==> config.mk <==
export PLATFORM = ihp-sg13g2
export DESIGN_NAME = hazard_stall_controller
export DESIGN_NICKNAME = d
export VERILOG_FILES = /design/src/rtl/hazard_stall_controller.sv
export SDC_FILE = /design/constraint.sdc
export NUM_CORES = 1
export LEC_CHECK = 0
export BUFFER_PORTS_ARGS = -buffer_cell sg13g2_buf_2
export CAP_MARGIN = 20
export CORE_MARGIN = 17
export CORE_UTILIZATION = 40
export DETAILED_ROUTE_END_ITERATION = 8
export GPL_ROUTABILITY_DRIVEN = 0
export PLACE_DENSITY = 0.67
export SLEW_MARGIN = 20
export SYNTH_ARGS = -nofsm -noshare
export SYNTH_HDL_FRONTEND = slang
export SYNTH_SLANG_ARGS = --single-unit
==> constraint.sdc <==
create_clock -name CLOCK -period 1.2 [get_ports CLOCK]
set_clock_uncertainty 0.1 [all_clocks]
set_input_delay 0.06 -clock CLOCK [delete_from_list [all_inputs] [get_ports CLOCK]]
set_output_delay 0.06 -clock CLOCK [all_outputs]
set_load 0.05 [all_outputs]
==> src/rtl/hazard_stall_controller.sv <==
// hazard_stall_controller
//   Sequences a 5-stage pipeline around the hazards that operand forwarding
//   cannot cover. It handles three cases:
//     - load-use stalls
//     - stalls behind the multi-cycle MULT/DIV unit
//     - taken-branch flushes
//   It also keeps a saturating count of stall cycles.
//
// Parameters
//   MD_LAT  cycles the MULT/DIV unit stays busy after issue (1..255)
//   CNT_W   width of Stall_Cycles
//
// Ports
//   CLOCK           in   pipeline clock, all state updates on posedge
//   RESET           in   synchronous active-high reset
//   Instruction_IN  in   instruction in ID (IF/ID register)
//   IDEX_MemRead    in   instruction in EX is a load
//   IDEX_RegD       in   destination register of the instruction in EX
//   Branch_Taken    in   branch/jump resolved taken in EX this cycle
//   PC_Write        out  PC updates this cycle
//   IFID_Write      out  IF/ID register loads this cycle
//   IFID_Flush      out  IF/ID register loads a NOP
//   IDEX_Bubble     out  ID/EX control fields zeroed
//   MD_Busy         out  MULT/DIV unit occupied
//   Stall_Cycles    out  stall cycles since reset, saturating
`timescale 1ns/1ps

module hazard_stall_controller #(
  parameter int MD_LAT = 8,
  parameter int CNT_W  = 16
) (
  input  logic             CLOCK,
  input  logic             RESET,
  input  logic [31:0]      Instruction_IN,
  input  logic             IDEX_MemRead,
  input  logic [4:0]       IDEX_RegD,
  input  logic             Branch_Taken,
  output logic             PC_Write,
  output logic             IFID_Write,
  output logic             IFID_Flush,
  output logic             IDEX_Bubble,
  output logic             MD_Busy,
  output logic [CNT_W-1:0] Stall_Cycles
);

  typedef enum logic {
    IDLE    = 1'b0,
    MD_BUSY = 1'b1
  } md_state_t;

  localparam logic [7:0] MD_LOAD = 8'(MD_LAT - 1);

  md_state_t  state, state_next;
  logic [7:0] md_cnt, md_cnt_next;

  logic [5:0] op, fn;
  logic [4:0] rs, rt;
  logic       uses_rt, load_use, md_issue, md_read, md_hazard, stall;
  logic       unused_bits;

  assign op = Instruction_IN[31:26];
  assign rs = Instruction_IN[25:21];
  assign rt = Instruction_IN[20:16];
  assign fn = Instruction_IN[5:0];

  // The rd/shamt field is irrelevant to hazard detection.
  assign unused_bits = ^Instruction_IN[15:6];

  // R-type, beq, bne and sw read rt; everything else reads rs only.
  assign uses_rt = (op == 6'h00) || (op == 6'h04) || (op == 6'h05) || (op == 6'h2B);

  assign load_use = IDEX_MemRead && (IDEX_RegD != 5'd0) &&
                    ((IDEX_RegD == rs) || (uses_rt && (IDEX_RegD == rt)));

  assign md_issue = (op == 6'h00) &&
                    ((fn == 6'h18) || (fn == 6'h19) || (fn == 6'h1A) || (fn == 6'h1B));
  assign md_read  = (op == 6'h00) && ((fn == 6'h10) || (fn == 6'h12));

  // Busy is masked during reset so it drops in the same cycle RESET rises.
  assign MD_Busy   = (state == MD_BUSY) && !RESET;
  assign md_hazard = MD_Busy && (md_issue || md_read);
  assign stall     = load_use || md_hazard;

  // Pipeline controls in priority order reset > branch > stall > run,
  // plus the MULT/DIV occupancy FSM.
  always_comb begin
    PC_Write    = 1'b1;
    IFID_Write  = 1'b1;
    IFID_Flush  = 1'b0;
    IDEX_Bubble = 1'b0;
    state_next  = state;
    md_cnt_next = md_cnt;

    if (RESET) begin
      PC_Write    = 1'b0;
      IFID_Write  = 1'b0;
      IFID_Flush  = 1'b1;
      IDEX_Bubble = 1'b1;
    end else if (Branch_Taken) begin
      IFID_Flush  = 1'b1;
      IDEX_Bubble = 1'b1;
    end else if (stall) begin
      PC_Write    = 1'b0;
      IFID_Write  = 1'b0;
      IDEX_Bubble = 1'b1;
    end

    // The unit is claimed only when the MULT/DIV op actually leaves ID.
    // A branch in MD_BUSY does not touch the count because that op is
    // already past EX.
    case (state)
      IDLE: begin
        if (md_issue && !stall && !Branch_Taken) begin
          state_next  = MD_BUSY;
          md_cnt_next = MD_LOAD;
        end
      end
      MD_BUSY: begin
        if (md_cnt != 8'd0) begin
          md_cnt_next = md_cnt - 8'd1;
        end else begin
          state_next = IDLE;
        end
      end
      default: state_next = IDLE;
    endcase
  end

  always_ff @(posedge CLOCK) begin
    if (RESET) begin
      state        <= IDLE;
      md_cnt       <= 8'd0;
      Stall_Cycles <= '0;
    end else begin
      state  <= state_next;
      md_cnt <= md_cnt_next;
      if (!Branch_Taken && stall && (Stall_Cycles != {CNT_W{1'b1}})) begin
        Stall_Cycles <= Stall_Cycles + 1'b1;
      end
    end
  end

endmodule

=== Word-level counts from Yosys, hierarchy flattened ===
Cells that the tools add are included.

* Bits in registers: 25
* Input port bits: 41
* Output and inout port bits: 21
* Logic and storage cells: 62

* Add/subtract/negate cells: 2
* Equality and inequality tests: 14
* Muxes and demuxes: 14
* Bitwise gates (word level): 1
* Reduce and logical (&&, ||, !) cells: 28

{| class="wikitable"
|+ Operators by type and width
! kind !! count
|-
| $eq 6x5->1 const B || 6
|-
| $add 16x1->16 const B || 1
|-
| $mux 8 || 2
|-
| $ne 16x16->1 const B || 1
|-
| $pmux 8 s2 || 1
|-
| $eq 6x3->1 const B || 2
|-
| $logic_and 1x1->1 || 11
|-
| $eq 5x5->1 || 2
|-
| $logic_or 1x1->1 || 10
|-
| $mux 1 || 10
|-
| $reduce_bool 8->1 || 1
|-
| $sub 8x1->8 const B || 1
|-
| $eq 6x6->1 const B || 1
|-
| $logic_not 6->1 || 1
|-
| $reduce_bool 5->1 || 1
|-
| $logic_not 1->1 || 3
|-
| $ne 2x1->1 const B || 1
|-
| $ne 2x2->1 const B || 1
|-
| $pmux 1 s2 || 1
|-
| $reduce_and 2->1 || 1
|-
| $not 1->1 || 1
|}

=== Logic depth before layout (Yosys ltp) ===
Gate-level depths: netlist of the first run.

* Depth after elaboration: 13
* Gate-level depth with buffers: 9
* Gate-level depth less buffers: 6

=== Worst setup path after synthesis of the first run ===
OpenSTA, ideal clock, no wires.

* Path kind: flip-flop to flip-flop
* Start point: register Stall_Cycles[2]
* End point: register Stall_Cycles[2]
* Setup time: 0.122 ns
* Arrival time: 1.295 ns
* Data required time: 0.978 ns
* Slack: -0.316 ns
* Cell stages (with the launch flop): 8
* Buffers on the path: 1
* Period minus slack after synthesis: 1.516 ns
* Cells stage by stage: dfrbpq_1 -> and4_1 -> nand4_1 -> buf_1 -> nor3_2 -> inv_1 -> nand4_1 -> mux2_1

* Word-level cells in the longest chain between the ends: 2
* Elaborated cells between the ends (all ways): 3
* Classes of those cells: 1 x add/sub; 1 x eq/ne; 1 x reduce/logical

{| class="wikitable"
|+ Ends and longest elaborated chain
! element !! RTL line !! RTL
|-
| from (decl) || 43 || <nowiki>output logic [CNT_W-1:0] Stall_Cycles</nowiki>
|-
| from (signal assigned) || 138 || <nowiki>Stall_Cycles <= Stall_Cycles + 1'b1;</nowiki>
|-
| parallel branches: the longest is 2 deep, another holds $add 16x1->16 || - ||
|}

Parallel ways; which one is timed is not known.
A chain may end at the register's enable or synchronous reset.

=== Worst setup path in the final report of the first run ===
* Start point: register state
* End point: output port MD_Busy

* Word-level cells in the longest chain between the ends: 1

{| class="wikitable"
|+ Ends and longest elaborated chain
! element !! RTL line !! RTL
|-
| from (decl) || 53 || <nowiki>md_state_t state, state_next;</nowiki>
|-
| from (signal assigned) || 135 || <nowiki>state <= state_next;</nowiki>
|-
| $logic_and 1x1->1 || 80 || <nowiki>assign MD_Busy = (state == MD_BUSY) && !RESET;</nowiki>
|-
| to (decl) || 42 || <nowiki>output logic MD_Busy,</nowiki>
|}

Every way passes these cells.

==> results of run 1 <==
-- placed cells by master, fill, tap and decap left out, types with 5 or more instances in the layout --
cell type,Yosys,layout
tiehi,1,25
nand3_1,16,16
nand2b_1,6,5
a21oi_1,17,15
nand2_1,9,8
buf_1,5,59
nor3_2,2,5
dfrbpq_1,25,12
mux2_1,5,5
buf_2,1,50
nor3_1,13,10
dfrbpq_2,0,13
o21ai_1,8,8
inv_1,22,23
nor2b_1,7,6
xor2_1,10,10
buf_4,1,6
buf_8,2,8
a21o_1,9,9
nor2_1,26,24
-- state kept, by name (all words and copies together) (netlist names) --
signal,count
state,1
md_cnt,8
Stall_Cycles,16
-- cell type report --
class	instances	area, µm²
Sequential cell	25	1250
Inverter	22	123
Tie cell	25	181
Multi-Input combinational cell	158	1700
Clock inverter	3	16.3
Clock buffer	5	72.6
Timing Repair Buffer	119	1130
Fill cell	398	2790
-- report_power, final --
part	total (mW)	internal [mW]	switching [mW]
Clock	0.351	0.162	0.189
Combinational	0.144	0.0686	0.0756
Sequential	1.12	1.12	0.000171
Total	1.62	1.35	0.265
-- metrics by stage --
| step | hold WS (ps) | util (%) | setup WS, ps | area [µm²] | cells |
|---|---|---|---|---|---|
| 2_1_floorplan | 168 | - | -170 | 3300 | 239 |
| 3_3_place_gp | 187 | 56.6 | -175 | 4120 | 338 |
| 3_5_place_dp | 188 | 56.6 | -226 | 4120 | 338 |
| 4_1_cts | 63.3 | 59.7 | -180 | 4330 | 349 |
| 5_1_grt | 87.3 | 61.6 | -279 | 4470 | 357 |
| 6_report | 65.1 | 61.6 | -191 | 4470 | 357 |
-- worst register-to-register path: cells and delay by family (launching register included) --
family          cells  stage delay [ps]
mux                 1              160
compound gates      3              380
simple gates        2              210
buf+inv             2              210
flops               1              190
-- what timing repair did --
item / 4_1_cts / 5_1_grt
hold buffers: 0 / 0
cloned: 0 / 0
setup buffers: 3 / 9
endpoints found under the setup margin: 20 / 26
gates resized for setup: 12 / 15
pin swaps: 9 / 4
-- worst max-delay path by stage --
stage / startpoint / endpoint / slack, ps / cells after the start
CTS: state / PC_Write / -180 / 8
global placement: IDEX_RegD[0] / Stall_Cycles[4] / -170 / 9
floorplan: Stall_Cycles[2] / Stall_Cycles[5] / -170 / 7
finish: state / MD_Busy / -190 / 12
detailed placement: IDEX_RegD[3] / Stall_Cycles[0] / -230 / 9
global route: state / MD_Busy / -280 / 12
-- cell families (layout without fill, tap and decap cells) --
family	Yosys count	after routing	share of synthesized area, %
AND/OR/NAND/NOR	102	102	30.7
multiplexers	6	6	3.59
XOR/XNOR	10	10	4.70
other	1	25	0.235
buffers and inverters	31	149	7.35
flip-flops	25	25	39.7
AO/OA/AOI/OAI	40	40	13.8
-- metal layers --
layer / part of all wire, % / global-route usage (%) / wire length [µm] / vias to the layer above
Metal5: 0 / 0 / 0 / -
Metal3: 41 / 9.64 / 2610 / 27
Metal2: 58 / 15.5 / 3720 / 745
Metal1: - / - / - / 1025
Metal4: 1.9 / 0 / 120 / 0
==> reports/results.ini, run 1 <==
[place]
numPortBuffers=50
dp_hpwl_um=5030

[power_and_ir_drop]
power_mw=1.62
powerDensity_nw_per_um2=362
peakVddDrop_uv=4990
p_leak_nw=200

[setup_path]
ff2ff_path_depth=8
path_class=register to primary output
crit_chain=nand2b_1, buf_1, buf_1, buf_1, buf_1, buf_1, buf_1, buf_1, buf_1, buf_1, inv_2, buf_8
worst_path_max_delay_cell=dfrbpq_1
worstReg2RegStart=state
crit_fanout=2
r2r-end=Stall_Cycles[2]
endpoint_kind=primary output
startpoint_type=register
crit_buf_inv=11
r2r_setup_slack_ps=-180
crit_family=buffers and inverters
crit_path_frequent_cell=buf_1
slowest_delay_ps=190
required_ps=1040
worstPathArrival_ps=1230

[timing]
rsz0062_at_grt=yes
finalSetupViolCount=19
fin_crit_sh_pct=116
slew_viol_final=0
hold_violations=0
final.setup.worst_slack_ps=-191
period_needed_ps=1390
drv_fanout=0
max-slew-margin-rel_pct=92.6
worst_pin_slew_ps=184
fmax_mhz=719
fin_tns_setup_ps=-2960

[detailed_routing]
via_per_inst=5.03
drt-pass1-iter-count=4
drt-initial-drc-count=66
wl_um=6450
ant_nets=0
post_drt_wl_per_cell_um=18.1
post-route-drc-count=0
vias=1797

[outcome]
violations=negative setup slack
status=finished, violations left

[clocking]
path_clk_slew_ps=50
cts_inserted_buffers=5
clock_latency_ps=190
root_buffer=buf_4
clock-sinks=25
tritoncts=built
clk_path_buf_depth=2
h-tree-depth=2

[synthesis]
synth_ff_type=dfrbpq_1
postSynthCellCount=215
yosysWarnings=1
synth.top_cell.area_share_pct=39.7
synth-seq-area-share_pct=39.7
synth_top_area_cell=dfrbpq_1
synth.area.top_cells=dfrbpq_1 40%, nor2_1 6.1%, a21oi_1 5.0%
synth_area_um2=3090
ys_seq_elements=25
synth_cell_types=33
synth.cells.most_frequent=26 x nor2_1, 25 x dfrbpq_1, 22 x inv_1
syn_avg_cell_area_um2=14.4
yosysMostFrequentCell=nor2_1

[grt]
grt-ovfl-total=0
antenna_found_initial=0
grt_usage_pct=6.12
grt_pass1_wl_um=10300
first_global_vias=1851
grt_max_degree=9

[min_path]
hp-start=RESET
hold_depth=3
hold_class=primary input to register
hold_end=md_cnt[7]

[floorplan]
nWellTaps=0
die_y_um=122
io_pins=62
rows=22
die_w_um=122
fp.dieArea_um2=14800
core_um2=7260
start_util_pct=42.5

[layout]
fin_nets=397
diodes=0
syn_to_final_growth_pct=45.0
drive_above_1_share_pct=27.7

[job]
drv_cap=0

No activity file was read; power rests on OpenSTA's default activity.
==> run 2, diff against run 1 <==
- CELL_PAD_IN_SITES_DETAIL_PLACEMENT: unset -> 1
- CELL_PAD_IN_SITES_GLOBAL_PLACEMENT: unset -> 2
- CORE_UTILIZATION: 40 -> 28
- PLACE_DENSITY: 0.67 -> unset
- PLACE_DENSITY_LB_ADDON: unset -> 0.1
==> reports/results.ini, run 2 (synthesis results as in run 1) <==
[clocking]
clock_latency_ps=190
cts_inserted_buffers=5
clk_path_buf_depth=2
clock-sinks=25
path_clk_slew_ps=50
h-tree-depth=2
tritoncts=built
hold_buffers=0
root_buffer=buf_4

[place]
numPortBuffers=50
place_area_um2=4120
place_inst=339
dp_hpwl_um=5880

[timing]
fmax_mhz=763
whs_ps=30.4
slew_viol_final=0
period_needed_ps=1310
finalSetupViolCount=18
drv_fanout=0
rsz0062_at_grt=yes
fin_tns_setup_ps=-1460
worst_pin_slew_ps=186
final.setup.worst_slack_ps=-110
fin_crit_sh_pct=109
hold_violations=0
max-slew-margin-rel_pct=92.6

[setup_path]
required_ps=1040
r2r-end=Stall_Cycles[5]
ff2ff_path_depth=8
endpoint_kind=primary output
startpoint_type=register
r2r_setup_slack_ps=-100
worstReg2RegStart=state
path_class=register to primary output
crit_fanout=3
worstPathArrival_ps=1150

[power_and_ir_drop]
p_leak_nw=371
power_mw=1.63
powerDensity_nw_per_um2=367
peakVddDrop_uv=3760

[layout]
largest_reg_flops=16
syn_to_final_growth_pct=43.9
final_common_cell=buf_1
fill_cells=829
instances_no_fill=357
top_register=Stall_Cycles
fin_nets=397
top_regs=Stall_Cycles: 16 flops, md_cnt: 8 flops, state: 1 flops
layout_common_cells=58 x buf_1, 50 x buf_2, 25 x tiehi, 25 x nor2_1, 23 x inv_1
diodes=0
drive_above_1_share_pct=26.3
final_area_um2=4440

[grt]
grt_busiest_layer=Metal2
grt_usage_pct=5.32
grtUsagemetal2_pct=13.8
grt_max_degree=9
metal4_usage_pct=0
first_global_vias=1977
grt_pass1_wl_um=11900
grt-ovfl-total=0
gr-usage-metal3_pct=8.19
antenna_found_initial=0

[job]
drv_cap=0

[outcome]
violations=negative setup slack
status=finished, violations left

[detailed_routing]
drt-initial-drc-count=31
drt-pass1-iter-count=4
post_drt_wl_per_cell_um=20.5
wl_um=7320
post-route-drc-count=0
vias=1757
via_per_inst=4.92
ant_nets=0

[min_path]
hold_class=primary input to register
hold_depth=3
hold_end=md_cnt[0]
hp-start=RESET

[floorplan]
start_util_pct=28.9
io_pins=62
nWellTaps=0
core_um2=10700
fp.dieArea_um2=19300
rows=27
die_y_um=139
die_w_um=139

==> run 2: repair_timing <==
item | 4_1_cts | 5_1_grt
endpoints found under the hold margin | 0 | 0
setup buffers | 13 | 1
pin swaps | 9 | 14
gates resized for setup | 17 | 6
endpoints found under the setup margin | 21 | 26
==> run 2: critical path, cell delays in order, from the launching register on <==
cell,delay (ps)
dfrbpq_1,190
nand2b_1,90
a21oi_2,90
a22oi_1,70
a221oi_1,140
buf_4,140
buf_8,70
nor2_2,50
buf_8,110
==> run 2: layer usage <==
layer	share of wire (%)	wire length [µm]	vias to the layer above
Metal5	0	0	-
Metal4	0.027	2	0
Metal3	43	3130	2
Metal2	57	4190	732
Metal1	-	-	1023
==> run 2: how the worst max path moves through the flow <==
stage / start / slack (ps) / depth (start not counted) / endpoint
2_1_floorplan: Stall_Cycles[2] / -170 / 7 / Stall_Cycles[5]
3_3_place_gp: IDEX_RegD[0] / -190 / 9 / Stall_Cycles[4]
3_5_place_dp: IDEX_RegD[0] / -240 / 9 / Stall_Cycles[4]
4_1_cts: state / -170 / 8 / PC_Write
5_1_grt: state / -230 / 8 / PC_Write
6_report: state / -110 / 8 / PC_Write
==> run 2: metrics by stage <==
step / utilization (%) / setup WS [ps]
final: 41.6 / -110
after global routing: 41.6 / -225
after CTS: 41.6 / -172
after detailed placement: 38.6 / -242
after global placement: 38.6 / -193
after floorplan: - / -170
==> run 2: power breakdown <==
| group | internal (mW) | switching, mW |
|---|---|---|
| clock network | 0.162 | 0.200 |
| logic | 0.0687 | 0.0766 |
| registers | 1.12 | 0.000138 |
| total | 1.35 | 0.276 |
==> run 2: cell type report <==
type                       count  area [µm²]  share of cell area, %
inverter                      22         123                   2.78
sequential                    25        1250                   28.1
clock buffer                   5        72.6                   1.63
multi-input combinational    158        1670                   37.6
tie                           25         181                   4.09
timing repair buffer         119        1130                   25.4
clock inverter                 3        16.3                  0.368
==> run 3, diff against run 2 <==
- CTS_CLUSTER_DIAMETER: unset -> 50
- RECOVER_POWER: unset -> 50
==> reports/results.ini, run 3 (synthesis results as in run 1) <==
[timing]
worst_pin_slew_ps=221
slew_viol_final=0
fmax_mhz=763
period_needed_ps=1310
rsz0062_at_grt=yes
fin_crit_sh_pct=109
max-slew-margin-rel_pct=91.2
hold_violations=0
drv_fanout=0
finalSetupViolCount=18
final.setup.worst_slack_ps=-110

[detailed_routing]
wl_um=7320
ant_nets=0
top_layer=Metal4
via_per_inst=4.93
post-route-drc-count=0
metal3_length_um=3120
wl_metal4_um=2
post_drt_wl_per_cell_um=20.5
drt-pass1-iter-count=4
drt-initial-drc-count=31
vias=1760
wl_metal2_um=4200

[setup_path]
path_class=register to primary output
crit_chain=nand2b_1, a21oi_2, a22oi_1, a221oi_1, buf_4, buf_8, nor2_2, buf_8
required_ps=1040
startpoint_type=register
endpoint_kind=primary output
crit_family=buffers and inverters
slowest_delay_ps=190
crit_buf_inv=3
crit_fanout=3
worst_path_max_delay_cell=dfrbpq_1
crit_path_frequent_cell=buf_8
worstPathArrival_ps=1150

[power_and_ir_drop]
powerDensity_nw_per_um2=369
p_leak_nw=371
peakVddDrop_uv=3760
power_mw=1.63

[layout]
fill_cells=831
largest_reg_flops=16
final_area_um2=4420
drive_above_1_share_pct=23.0
top_regs=Stall_Cycles: 16 flops, md_cnt: 8 flops, state: 1 flops
top_register=Stall_Cycles
syn_to_final_growth_pct=43.2
diodes=0
fin_nets=397
layout_common_cells=70 x buf_1, 38 x buf_2, 25 x tiehi, 25 x nor2_1, 23 x inv_1
final_common_cell=buf_1

[place]
dpl_worst_slack_ps=-242
dp_hpwl_um=5880
place_area_um2=4120
numPortBuffers=50

[clocking]
hold_buffers=0
cts_inserted_buffers=5
path_clk_slew_ps=50
clock_latency_ps=190
clk_path_buf_depth=2
clock-sinks=25
root_buffer=buf_4
tritoncts=built
h-tree-depth=2

[floorplan]
die_y_um=139
rows=27
die_w_um=139
start_util_pct=28.9
fp.dieArea_um2=19300
core_um2=10700
io_pins=62
nWellTaps=0

[grt]
grt-ovfl-total=0
grt_usage_pct=5.32
antenna_found_initial=0
first_global_vias=1977
grt_pass1_wl_um=11900
grt_max_degree=9

[outcome]
status=finished, violations left
violations=negative setup slack

[job]
drv_cap=0

[min_path]
hold_class=primary input to register

==> run 3: cell types whose count changed in the layout (fill, tap and decap cells not counted) <==
cell | before | now
buf_2 | 50 | 38
buf_1 | 58 | 70
==> run 3: path summary, 6_finish.rpt <==
| kind | end | slack (ps) | startpoint | cells past startpoint |
|---|---|---|---|---|
| max reg2reg | Stall_Cycles[5] | -100 | state | 8 |
| min | md_cnt[0] | 30 | RESET | 3 |
| max | PC_Write | -110 | state | 8 |
| min reg2reg | md_cnt[7] | 200 | md_cnt[7] | 2 |
==> run 3: power by group <==
part,internal [mW],switching (mW)
sequential,1.12,0.000138
clock,0.162,0.200
combinational,0.0683,0.0766
total,1.35,0.276
==> run 3: area by class of cell <==
cell class	count	area, µm²	area share [%]
Tie cell	25	181	4.11
Multi-Input combinational cell	158	1670	37.8
Clock buffer	5	72.6	1.64
Timing Repair Buffer	119	1110	25.1
Inverter	22	123	2.79
Clock inverter	3	16.3	0.370
Sequential cell	25	1250	28.2
==> run 3: tightest hold or removal path, cell delays in order <==
cell and delay, ps:
buf_2 50, buf_1 120, a221oi_1 50
==> run 3: metrics by stage <==
| stage | util (%) | instances | TNS, ps | hold slack [ps] |
|---|---|---|---|---|
| after floorplan | - | 239 | -1460 | 168 |
| after global placement | 38.6 | 339 | -3580 | 189 |
| after detailed placement | 38.6 | 339 | -4340 | 187 |
| after CTS | 41.6 | 360 | -2590 | 24.7 |
| after global routing | 41.4 | 357 | -3640 | 58.4 |
| final | 41.4 | 357 | -1470 | 30.4 |
==> run 3: timing repair <==
item                       CTS  global route
pin swaps                    9            14
resized for setup           17             6
setup buffers               13             1
setup endpoints to repair   21            26
==> run 3: routing by layer <==
layer	vias up	global-route usage, %
Metal1	1023	-
Metal2	735	13.8
Metal3	2	8.19
Metal4	0	0
Metal5	-	0
